**config.mk**
```make
export PLATFORM = asap7
export DESIGN_NAME = fx2_slavefifo_sched
export DESIGN_NICKNAME = d
export VERILOG_FILES = /design/src/rtl/fx2_sched_pkg.sv /design/src/rtl/fx2_pktend_timer.sv /design/src/rtl/fx2_slavefifo_sched.sv
export SDC_FILE = /design/constraint.sdc
export NUM_CORES = 1
export LEC_CHECK = 0
export ABC_AREA = 0
export ABC_CLOCK_PERIOD_IN_PS = 335
export BUFFER_PORTS_ARGS = -buffer_cell BUFx2_ASAP7_75t_R
export CAP_MARGIN = 30
export CORE_ASPECT_RATIO = 0.5
export CORE_MARGIN = 1
export CORE_UTILIZATION = 51
export CORNER = TC
export CTS_CLUSTER_SIZE = 12
export DETAILED_ROUTE_END_ITERATION = 12
export PLACE_DENSITY_LB_ADDON = 0.15
export SYNTH_ARGS = -nofsm -noshare
export SYNTH_HDL_FRONTEND = slang
export SYNTH_SLANG_ARGS = --single-unit
```
**constraint.sdc**
```tcl
# times in ps, capacitances in fF
create_clock -name clk -period 335 [get_ports clk]
set_input_delay 33.5 -clock clk [delete_from_list [all_inputs] [get_ports clk]]
set_output_delay 33.5 -clock clk [all_outputs]
set_load 1 [all_outputs]
```
**src/rtl/fx2_sched_pkg.sv**
```systemverilog
// Shared types and constants for the FX2LP slave-FIFO bus scheduler.
package fx2_sched_pkg;

   typedef enum logic [2:0] {
      ST_IDLE   = 3'd0,
      ST_RD_SEL = 3'd1,
      ST_READ   = 3'd2,
      ST_WR_SEL = 3'd3,
      ST_WRITE  = 3'd4,
      ST_PKTEND = 3'd5
   } fx2_state_t;

   localparam logic [1:0] FADDR_EP2 = 2'b00;
   localparam logic [1:0] FADDR_EP6 = 2'b10;
   localparam int PKT_WORDS_DEFAULT = 256;

endpackage

```
**src/rtl/fx2_pktend_timer.sv**
```systemverilog
// Tracks the EP6 partial-packet word count and decides when a short packet
// has to be committed (explicit flush or tx idle timeout).
module fx2_pktend_timer
   import fx2_sched_pkg::*;
#(
   parameter int PKT_WORDS    = PKT_WORDS_DEFAULT,
   parameter int IDLE_TIMEOUT = 1024
) (
   input  logic i_clk,
   input  logic i_rst,
   input  logic i_tx_word,
   input  logic i_tx_valid,
   input  logic i_tx_flush,
   input  logic i_pktend_done,
   output logic o_commit_pending
);

   localparam int PW = (PKT_WORDS > 1) ? $clog2(PKT_WORDS) : 1;
   localparam int IW = $clog2(IDLE_TIMEOUT + 1);

   logic [PW-1:0] r_part;
   logic [IW-1:0] r_idle;
   logic          r_flush;
   logic          w_part_nz;
   logic          w_timeout;
   logic          w_wrap;

   assign w_part_nz = (r_part != '0);
   assign w_timeout = (r_idle == IW'(IDLE_TIMEOUT));
   assign w_wrap    = i_tx_word && (r_part == PW'(PKT_WORDS - 1));

   always_ff @(posedge i_clk or posedge i_rst) begin
      if (i_rst) begin
         r_part  <= '0;
         r_idle  <= '0;
         r_flush <= 1'b0;
      end else begin
         if (i_pktend_done || w_wrap)
            r_part <= '0;
         else if (i_tx_word)
            r_part <= r_part + 1'b1;

         if (i_tx_valid)
            r_idle <= '0;
         else if (!w_timeout)
            r_idle <= r_idle + 1'b1;

         // A full packet commits itself in the FX2, so a pending flush dies with it.
         if (i_pktend_done || w_wrap)
            r_flush <= 1'b0;
         else if (i_tx_flush && w_part_nz)
            r_flush <= 1'b1;
      end
   end

   assign o_commit_pending = w_part_nz && (r_flush || w_timeout);

endmodule

```
**src/rtl/fx2_slavefifo_sched.sv**
```systemverilog
// Time-shares the FX2LP slave-FIFO bus between EP2 OUT reads and EP6 IN writes,
// with address settle turnaround, bounded bursts and short-packet commit.
module fx2_slavefifo_sched
   import fx2_sched_pkg::*;
#(
   parameter int TURN_CYC     = 2,
   parameter int MAX_BURST    = 256,
   parameter int PKT_WORDS    = PKT_WORDS_DEFAULT,
   parameter int IDLE_TIMEOUT = 1024
) (
   input  logic        clk,
   input  logic        rst,
   input  logic        flag_ef,
   input  logic        flag_ff,
   input  logic [15:0] fdata_i,
   output logic [15:0] fdata_o,
   output logic        fdata_oe,
   output logic [1:0]  faddr,
   output logic        slrd,
   output logic        sloe,
   output logic        slwr,
   output logic        pktend,
   output logic [15:0] rx_data,
   output logic        rx_valid,
   input  logic        rx_ready,
   input  logic [15:0] tx_data,
   input  logic        tx_valid,
   output logic        tx_ready,
   input  logic        tx_flush,
   output fx2_state_t  o_dbg_state
);

   localparam int TW = $clog2(TURN_CYC + 1);
   localparam int BW = $clog2(MAX_BURST + 1);

   fx2_state_t    r_state;
   fx2_state_t    w_next;
   logic          r_last_tx;
   logic          r_sel_pe;
   logic [TW-1:0] r_turn;
   logic [BW-1:0] r_burst;

   logic w_rx_req;
   logic w_tx_req;
   logic w_pe_req;
   logic w_commit_pending;
   logic w_turn_done;
   logic w_burst_last;
   logic w_in_sel;
   logic w_strobe;

   assign w_rx_req     = flag_ef & rx_ready;
   assign w_tx_req     = flag_ff & tx_valid;
   assign w_pe_req     = w_commit_pending & flag_ff;
   assign w_turn_done  = (r_turn == TW'(TURN_CYC - 1));
   assign w_burst_last = (r_burst == BW'(MAX_BURST - 1));
   assign w_in_sel     = (r_state == ST_RD_SEL) || (r_state == ST_WR_SEL);
   assign w_strobe     = ~slrd | ~slwr;

   always_comb begin
      w_next   = r_state;
      faddr    = FADDR_EP2;
      slrd     = 1'b1;
      sloe     = 1'b1;
      slwr     = 1'b1;
      pktend   = 1'b1;
      fdata_oe = 1'b0;
      fdata_o  = '0;
      tx_ready = 1'b0;
      case (r_state)
         ST_IDLE: begin
            if (w_pe_req)
               w_next = ST_WR_SEL;
            else if (w_rx_req && w_tx_req)
               w_next = r_last_tx ? ST_RD_SEL : ST_WR_SEL;
            else if (w_rx_req)
               w_next = ST_RD_SEL;
            else if (w_tx_req)
               w_next = ST_WR_SEL;
         end
         ST_RD_SEL: begin
            if (w_turn_done)
               w_next = ST_READ;
         end
         ST_READ: begin
            sloe = 1'b0;
            slrd = ~w_rx_req;
            if (!w_rx_req || w_burst_last)
               w_next = ST_IDLE;
         end
         ST_WR_SEL: begin
            faddr = FADDR_EP6;
            if (w_turn_done)
               w_next = r_sel_pe ? ST_PKTEND : ST_WRITE;
         end
         ST_WRITE: begin
            faddr    = FADDR_EP6;
            fdata_oe = 1'b1;
            fdata_o  = tx_data;
            slwr     = ~w_tx_req;
            tx_ready = w_tx_req;
            if (!w_tx_req || w_burst_last)
               w_next = ST_IDLE;
         end
         ST_PKTEND: begin
            faddr  = FADDR_EP6;
            pktend = 1'b0;
            w_next = ST_IDLE;
         end
         default: w_next = ST_IDLE;
      endcase
   end

   always_ff @(posedge clk or posedge rst) begin
      if (rst) begin
         r_state   <= ST_IDLE;
         r_last_tx <= 1'b1;
         r_sel_pe  <= 1'b0;
         r_turn    <= '0;
         r_burst   <= '0;
      end else begin
         r_state <= w_next;
         // Commit grants do not take part in the rx/tx fairness rotation.
         if (r_state == ST_IDLE) begin
            r_sel_pe <= w_pe_req;
            if (!w_pe_req && (w_next == ST_RD_SEL))
               r_last_tx <= 1'b0;
            else if (!w_pe_req && (w_next == ST_WR_SEL))
               r_last_tx <= 1'b1;
         end
         if (w_in_sel && (w_next == r_state))
            r_turn <= r_turn + 1'b1;
         else
            r_turn <= '0;
         if (r_state == ST_IDLE)
            r_burst <= '0;
         else if (w_strobe)
            r_burst <= r_burst + 1'b1;
      end
   end

   assign rx_data     = fdata_i;
   assign rx_valid    = ~slrd;
   assign o_dbg_state = r_state;

   fx2_pktend_timer #(
      .PKT_WORDS    (PKT_WORDS),
      .IDLE_TIMEOUT (IDLE_TIMEOUT)
   ) u_pktend_timer (
      .i_clk            (clk),
      .i_rst            (rst),
      .i_tx_word        (~slwr),
      .i_tx_valid       (tx_valid),
      .i_tx_flush       (tx_flush),
      .i_pktend_done    (r_state == ST_PKTEND),
      .o_commit_pending (w_commit_pending)
   );

endmodule

```
==> results.ini, run 1 <==
[global_route]
grt_pass1_vias=2021
grt.overflow.total=0
m4_usage_pct=2.54
grt_start_max_net_pins=37
grt_first_pass_wirelength_um=910
grt-busiest-layer=M2
grtUsagem2_pct=15.9
use_m3_pct=14.1
grtUsageTotal_pct=7.11

[routing]
wl_per_cell_um=1.69
m2_length_um=210
num_vias=2121
wl_um=551
drt_iter0_drc=65
vias_per_cell=6.49
first_pass_iters=4
final_antenna_net_count=0
m3_length_um=271
route.m4.wl_um=43
drcViolationCount=0

[final_layout]
antenna_cells=0
n_fill_cell=311
final_common_cell=BUFx2
nets=327
final_area_um2=36.3
final_layout_size_suffix_gt1_share_pct=43.9
final_cell_mix=52 x BUFx2, 36 x DFFASRHQNx1, 36 x TIEHIx1
syn2layout_area_growth_pct=18.7

[setup_path]
ff2ff_path_depth=6
cp-startpoint=o_dbg_state[1]
rrSetupSlack_ps=31
cp.arrival_ps=288
path_buf_inv=2
max_stage_delay_ps=76
critical_path_class=reg2out
crit_path_cell_trace=BUFx3 -> AND3x1 -> AND2x2 -> BUFx2
endpoint=fdata_o[9]
worstSetupEndpointType=primary output
slowest_stage=DFFASRHQNx1
cpLargestDelayFamily=simple AND/OR/NAND/NOR gates
r2r_start=u_pktend_timer.r_idle[1]
critPathMaxFanout=17
r2r_end=u_pktend_timer.r_idle[10]
crit_cells=4
worstPathRequired_ps=302
start_kind=flip-flop

[placement]
placed_cell_area_um2=35.4
gp_congestion=0.508
hpwlAfterDp_um=432
pre_cts_ws_ps=34.9
io_buffers=49

[timing]
rsz0062_at_grt=false
hold_viol=0
setup_viol=0
tightestPinTransition_ps=119
fin_ws_ps=13.6
max_freq_ghz=3.11
fin_skew_ps=3.96
period_minus_slack_ps=321
fin_crit_sh_pct=95.9
slew_viol_final=0
setup_tns_ps=0
relSlewSlack_pct=62.7

[cts]
clk_pin_slew_worst_paths_ps=22
htreeDepth=2
postCtsSetupBuffers=0
insertion_delay_ps=55
ctsResizeCount=0
ctsLongestPathBuffers=2
hold_buffers=1
cts_tree=done
clock_sinks=36
cts_made_buffers=5
ctsRootBufferMaster=BUFx4

[floorplan]
dieArea_um2=96.8
core-area_um2=56.0
start_util_pct=54.6
die_y_um=7.47
die_w_um=12.9
ioPinCount=83
rows=19

[worst_hold_path]
holdCritPathClass=in2reg
hold_path_startpoint=tx_valid
min_path_cells=3

[logic_synthesis]
synth_cells=214
synth_cell_types=32
syn_area_per_cell_um2=0.143
ys_seq_area_share_pct=44.7
ys.warnings.count=1
syn_area_um2=30.6
ys_ff_latch=36

[power]
p_leak_nw=28.9
power_density_nw_per_um2=9970
ir_drop_mv=4.23

[flow_run]
maxCapViolations=0

[outcome]
status=finished, final reports clean

==> cell type report <==
type,instances,area [um2],share of cell area [%]
Tie cell,37,1.62,4.46
Timing Repair Buffer,56,4.17,11.5
Multi-Input combinational cell,139,14.3,39.4
Sequential cell,36,13.6,37.6
Clock buffer,8,0.831,2.29
Tap cell,38,1.11,3.05
Inverter,13,0.627,1.73
==> report_power, final <==
| part | total [mW] | switching, mW | leakage (nW) | internal [mW] |
|---|---|---|---|---|
| clock network | 0.0830 | 0.0402 | 0.972 | 0.0427 |
| registers | 0.130 | 0.0212 | 5.36 | 0.108 |
| logic | 0.149 | 0.0740 | 22.5 | 0.0752 |
| total | 0.362 | 0.135 | 28.9 | 0.226 |
==> worst reg2reg max path, stage by stage, from the launching register on <==
cell and delay [ps]:
DFFASRHQNx1 78, OR4x1 52, OR2x2 34, OR3x1 41, OR4x1 49, XNOR2x1 15
AND2x2 21
==> cell usage after synthesis, drive strengths merged <==
master     instances  area (um2)
AND2              31        2.77
AO221              1       0.146
TIEHI              1      0.0437
OA211              1       0.117
NOR2               4       0.350
XOR2              10        1.60
INV               13       0.627
OR3                7       0.612
AO31               1       0.233
OR4                6       0.612
OA21               6       0.612
AOI21              2       0.233
DFFASRHQN         36        13.6
AO21               8       0.700
XNOR2              3       0.496
BUF               24        1.91
OR5                2       0.233
AND5               1       0.117
AO32               2       0.233
OR2                9       0.787
AO211              1       0.233
NAND2             12        1.05
AND4               4       0.408
OAI21             10        1.17
TIELO              1      0.0437
AND3              18        1.57
==> cell families (layout without fill, tap and decap cells) <==
family          Yosys count  count (layout)  share of synthesized area (%)
xor+xnor                 13              13                           6.87
buf+inv                  37              77                           8.30
flops                    36              36                           44.7
compound gates           32              32                           12.0
other cells               2              37                          0.286
simple gates             94              94                           27.9
==> flip-flops by register name, summed over array words and instances, names as in the netlist <==
signal                  count
u_pktend_timer.r_part       8
r_burst                     9
o_dbg_state                 3
u_pktend_timer.r_idle      11
r_last_tx                   1
r_turn                      2
u_pktend_timer.r_flush      1
r_sel_pe                    1
==> routing by layer <==
metal	up-vias	share of wire, %
M1	808	-
M2	1133	38
M3	129	49
M4	51	7.8
M5	0	4.7
M6	0	0
M7	-	0
==> stage by stage <==
step           cells  util [%]  hold slack [ps]  total power [mW]
2_1_floorplan    249         -             30.4             0.257
3_3_place_gp     318      63.2             54.8             0.280
3_5_place_dp     318      63.2             54.6             0.281
4_1_cts          327      64.9             8.27             0.363
5_1_grt          327      64.9             8.77             0.375
6_report         327      64.9             9.00             0.362
==> worst min path at each step <==
stage	to	slack, ps
detailed placement	u_pktend_timer.r_idle[8]	55
CTS	u_pktend_timer.r_idle[8]	8
global route	u_pktend_timer.r_idle[8]	9
floorplan	u_pktend_timer.r_idle[8]	30
finish	u_pktend_timer.r_idle[8]	9
global placement	u_pktend_timer.r_idle[8]	55
No activity file was read; power rests on OpenSTA's default activity.
==> run 2: changes to the inputs <==
--- a/config.mk
+++ b/config.mk
@@ -6,12 +6,11 @@
 export NUM_CORES = 1
 export LEC_CHECK = 0
 export ABC_AREA = 0
-export ABC_CLOCK_PERIOD_IN_PS = 335
 export BUFFER_PORTS_ARGS = -buffer_cell BUFx2_ASAP7_75t_R
 export CAP_MARGIN = 30
 export CORE_ASPECT_RATIO = 0.5
 export CORE_MARGIN = 1
-export CORE_UTILIZATION = 51
+export CORE_UTILIZATION = 55
 export CORNER = TC
 export CTS_CLUSTER_SIZE = 12
 export DETAILED_ROUTE_END_ITERATION = 12
==> constraint.sdc (replaced) <==
# times in ps, capacitances in fF
create_clock -name clk -period 400 [get_ports clk]
set_input_delay 40 -clock clk [delete_from_list [all_inputs] [get_ports clk]]
set_output_delay 40 -clock clk [all_outputs]
set_load 1 [all_outputs]
==> run 2 against run 1 <==
- via count grew 1.5%
- critical endpoint is now fdata_o[10]
- die area shrank 5.8%
- total power shrank 22%
- sequential share of layout area grew 0.72 points
- cell count shrank 1.5%
==> results.ini, run 2 (same netlist as run 1, synthesis figures left out) <==
[final_layout]
final_common_cell=BUFx2
nets=322
final_cell_mix=55 x BUFx2, 36 x DFFASRHQNx1, 36 x TIEHIx1
antenna_cells=0
finalCoreUtilization_pct=66.3
final_layout_size_suffix_gt1_share_pct=43.0
largestRegisters=u_pktend_timer.r_idle (11), r_burst (9), u_pktend_timer.r_part (8)
syn2layout_area_growth_pct=16.5
largest_reg_flops=11
regMostFlops=u_pktend_timer.r_idle

[power]
p_int_uw=164
p_sw_uw=116
p_seq_share_pct=39.5
p_leak_nw=27.7
clkPwrFrac_pct=19.0
p_comb_share_pct=41.5
ir_drop_mv=2.99
power_density_nw_per_um2=7890
switching_share_pct=41.5

[floorplan]
dieArea_um2=91.2
die_w_um=12.5
core-area_um2=53.7
start_util_pct=56.9
ioPinCount=83
rows=19
die_y_um=7.27

[timing]
fin_skew_ps=6.26
hold_viol=0
rsz0062_at_grt=false
setup_viol=0
slew_viol_final=0
setup_tns_ps=0
tightestPinTransition_ps=120
relSlewSlack_pct=62.6
whs_ps=7.18
max_freq_ghz=2.94
period_minus_slack_ps=340
fin_crit_sh_pct=85.0

[setup_path]
cp.arrival_ps=300
start_kind=flip-flop
worstPathRequired_ps=360
critical_path_class=reg2out
worstSetupEndpointType=primary output
critPathMaxFanout=17

[routing]
drt_iter0_drc=55
vias_per_cell=6.68
drcViolationCount=0
final_antenna_net_count=0
wl_per_cell_um=1.68
first_pass_iters=4
wl_um=541
num_vias=2152

[cts]
htreeDepth=2
ctsLongestPathBuffers=2
insertion_delay_ps=54
ctsResizeCount=0
ctsRootBufferMaster=BUFx2
cts_made_buffers=5
clk_pin_slew_worst_paths_ps=37
cts_tree=done
clock_sinks=36

[global_route]
grt_pass1_vias=2040
grt_first_pass_wirelength_um=908
grt.overflow.total=0
grt_start_max_net_pins=24
grtUsageTotal_pct=7.56

[worst_hold_path]
holdCritPathClass=in2async

[outcome]
status=finished, final reports clean

[flow_run]
maxCapViolations=0

[placement]
hpwlAfterDp_um=432
gp_congestion=0.528
io_buffers=49

run 2: what timing repair did:
item / in CTS / in global routing
setup buffers: 0 / 0
setup endpoints to repair: 0 / 0
hold buffers: 1 / 0
hold endpoints to repair: 1 / 0
run 2: critical path: stages (launching register included):
cell         delay (ps)
DFFASRHQNx1          92
INVx1                28
AND3x1               68
AND2x2               36
BUFx2                19
run 2: stage by stage:
step / setup WS (ps) / area [um2] / total power [mW] / instances
global placement: 81.7 / 34.9 / 0.228 / 313
floorplan: 96.9 / 32.1 / 0.215 / 249
global route: 48.7 / 35.6 / 0.292 / 322
finish: 60.1 / 35.6 / 0.281 / 322
detailed placement: 76.9 / 34.9 / 0.230 / 313
CTS: 59.2 / 35.6 / 0.282 / 322
run 2: path summary, 6_finish.rpt:
check	endpoint	cells past startpoint	start	slack (ps)
setup / recovery	fdata_o[10]	4	o_dbg_state[2]	60
hold / removal	u_pktend_timer.r_idle[2]	2	rst	7
setup reg to reg	r_burst[7]	6	o_dbg_state[1]	71
hold reg to reg	r_turn[0]	1	r_turn[0]	67
max in group asynchronous	r_burst[5]	3	rst	297
min in group clk	u_pktend_timer.r_idle[8]	3	tx_valid	15
run 2: per-layer routing:
| layer | wire [um] | track usage [%] | vias to the layer above |
|---|---|---|---|
| M1 | - | - | 797 |
| M2 | 199 | 16.0 | 1148 |
| M7 | 0 | 0 | - |
| M6 | 0 | 0 | 0 |
| M5 | 39 | 3.12 | 0 |
| M4 | 36 | 2.48 | 69 |
| M3 | 266 | 15.6 | 138 |
run 2: cell type report:
cell class | instances | area [um2]
Fill cell | 306 | 18.1
Clock inverter | 3 | 0.219
Tap cell | 38 | 1.11
Clock buffer | 5 | 0.365
Timing Repair Buffer | 51 | 3.73
Inverter | 13 | 0.627
Tie cell | 37 | 1.62
Multi-Input combinational cell | 139 | 14.3
Sequential cell | 36 | 13.6
run 2: power by group through the flow:
stage                     logic (mW)  registers, mW  clock network (mW)
after CTS                      0.117          0.111              0.0542
after floorplan                0.109          0.107                   0
after global placement         0.115          0.113                   0
final                          0.117          0.111              0.0533
after global routing           0.123          0.112              0.0572
after detailed placement       0.117          0.113                   0
==> run 3: changes to the inputs <==
--- a/config.mk
+++ b/config.mk
@@ -10,7 +10,7 @@
 export CAP_MARGIN = 30
 export CORE_ASPECT_RATIO = 0.5
 export CORE_MARGIN = 1
-export CORE_UTILIZATION = 55
+export CORE_UTILIZATION = 51
 export CORNER = TC
 export CTS_CLUSTER_SIZE = 12
 export DETAILED_ROUTE_END_ITERATION = 12
==> constraint.sdc (replaced) <==
# times in ps, capacitances in fF
create_clock -name clk -period 360 [get_ports clk]
set_input_delay 36 -clock clk [delete_from_list [all_inputs] [get_ports clk]]
set_output_delay 36 -clock clk [all_outputs]
set_load 1 [all_outputs]
==> run 3 against run 2 <==
- clock-buffer cell count is 2 higher
- flip-flop and latch count stayed put
- largest cell class unchanged
- clock power is 46% higher
- non-clock buffer count is 1 higher
- largest power group unchanged
==> results.ini, run 3 (same netlist as run 1, synthesis figures left out) <==
[global_route]
grt.overflow.total=0
grt_first_pass_wirelength_um=881
grt_start_max_net_pins=37
grt_pass1_vias=1943
grtUsageTotal_pct=6.91

[cts]
clk_pin_slew_worst_paths_ps=23
cts_made_buffers=5
insertion_delay_ps=55
htreeDepth=2
postCtsSetupBuffers=0
ctsRootBufferMaster=BUFx4
clock_sinks=36
ctsResizeCount=0
hold_buffers=1
ctsLongestPathBuffers=2
cts_tree=done

[timing]
tightestPinTransition_ps=117
setup_viol=0
setup_tns_ps=0
fin_skew_ps=3.82
fin_crit_sh_pct=92.2
relSlewSlack_pct=63.5
hold_viol=0
rsz0062_at_grt=false
slew_viol_final=0
fin_ws_ps=28.0
max_freq_ghz=3.01
period_minus_slack_ps=332

[final_layout]
multi_input_area_um2=14.3
final_layout_size_suffix_gt1_share_pct=43.2
antenna_cells=0
regMostFlops=u_pktend_timer.r_idle
final_common_cell=BUFx2
largest_reg_flops=11
final_cells=323
syn2layout_area_growth_pct=17.7
n_fill_cell=293
final_cell_mix=51 x BUFx2, 36 x DFFASRHQNx1, 36 x TIEHIx1
nets=323
area.sequential_um2=13.6
largestRegisters=u_pktend_timer.r_idle (11), r_burst (9), u_pktend_timer.r_part (8)

[floorplan]
core-area_um2=56.0
start_util_pct=54.6
dieArea_um2=96.8
ioPinCount=83
die_y_um=7.47
rows=19
die_w_um=12.9

[setup_path]
slowest_stage=DFFASRHQNx1
critPathMaxFanout=17
cp.arrival_ps=296
max_stage_delay_ps=87
worstSetupEndpointType=primary output
start_kind=flip-flop
crit_path_cell_trace=INVx1 -> AND3x1 -> AND2x2 -> BUFx2
critical_path_class=reg2out
worstPathRequired_ps=324
ff2ff_path_depth=6

[routing]
m3_length_um=262
wl_per_cell_um=1.69
vias_per_cell=6.59
m2_length_um=198
first_pass_iters=2
wl_um=545
drt_iter0_drc=54
drcViolationCount=0
route.m4.wl_um=54
final_antenna_net_count=0
num_vias=2127

[placement]
io_buffers=49
hpwlAfterDp_um=428
placed_cells=314
pre_cts_ws_ps=53.5
gp_congestion=0.508

[power]
power_density_nw_per_um2=9200
p_seq_share_pct=37.3
clkPwrFrac_pct=23.5
power_uw=331
p_leak_nw=28.4
p_int_uw=204
switching_share_pct=38.3
ir_drop_mv=3.87
p_comb_share_pct=39.1
p_sw_uw=127

[worst_hold_path]
min_path_cells=3
holdCritPathClass=in2reg

[flow_run]
maxCapViolations=0

[outcome]
status=finished, final reports clean

## run 3: cell types whose count changed in the layout (fill, tap and decap cells not counted)
cell,delta
BUFx2,-4
BUFx3,+1
BUFx4,+5
BUFx8,+1
INVx3,-3
INVx4,+1
## run 3: worst max-delay path: cells and delay by family (launching register included)
family	cells	cell delay [ps]
buffers and inverters	2	47
DFF	1	87
and+or+nand+nor	2	104
## run 3: final cells by class
cell class                      count  area share [%]
Clock inverter                      1           0.243
Tie cell                           37            4.50
Tap cell                           38            3.08
Timing Repair Buffer               52            10.6
Inverter                           13            1.74
Multi-Input combinational cell    139            39.7
Sequential cell                    36            38.0
Clock buffer                        7            2.11
## run 3: worst paths after layout
| path | startpoint | slack, ps | endpoint |
|---|---|---|---|
| setup / recovery | o_dbg_state[2] | 28 | fdata_o[12] |
| hold / removal | tx_valid | 10 | u_pktend_timer.r_idle[8] |
| setup reg to reg | o_dbg_state[1] | 47 | r_burst[7] |
| hold reg to reg | r_turn[0] | 69 | r_turn[0] |
| max in group asynchronous | rst | 285 | r_last_tx |
| min in group asynchronous | rst | 14 | u_pktend_timer.r_idle[3] |
## run 3: metal layers
metal / GRT usage (%) / vias to the layer above / share of wire, %
M4: 2.58 / 49 / 9.9
M2: 15.3 / 1139 / 36
M1: - / 798 / -
M3: 13.6 / 141 / 48
M5: 2.36 / 0 / 5.3
M6: 0 / 0 / 0
M7: 0 / - / 0
## run 3: power by group through the flow
stage / clock, mW / sequential [mW] / combinational [mW]
CTS: 0.0790 / 0.123 / 0.129
detailed placement: 0 / 0.126 / 0.129
global route: 0.0823 / 0.125 / 0.135
global placement: 0 / 0.125 / 0.128
finish: 0.0778 / 0.124 / 0.129
floorplan: 0 / 0.119 / 0.121
## run 3: through the flow
step / utilization, % / cell area, um2 / hold slack [ps]
2_1_floorplan: - / 32.1 / 32.9
3_3_place_gp: 62.6 / 35.0 / 57.0
3_5_place_dp: 62.6 / 35.0 / 57.3
4_1_cts: 64.3 / 36.0 / 9.98
5_1_grt: 64.3 / 36.0 / 9.70
6_report: 64.3 / 36.0 / 10.0
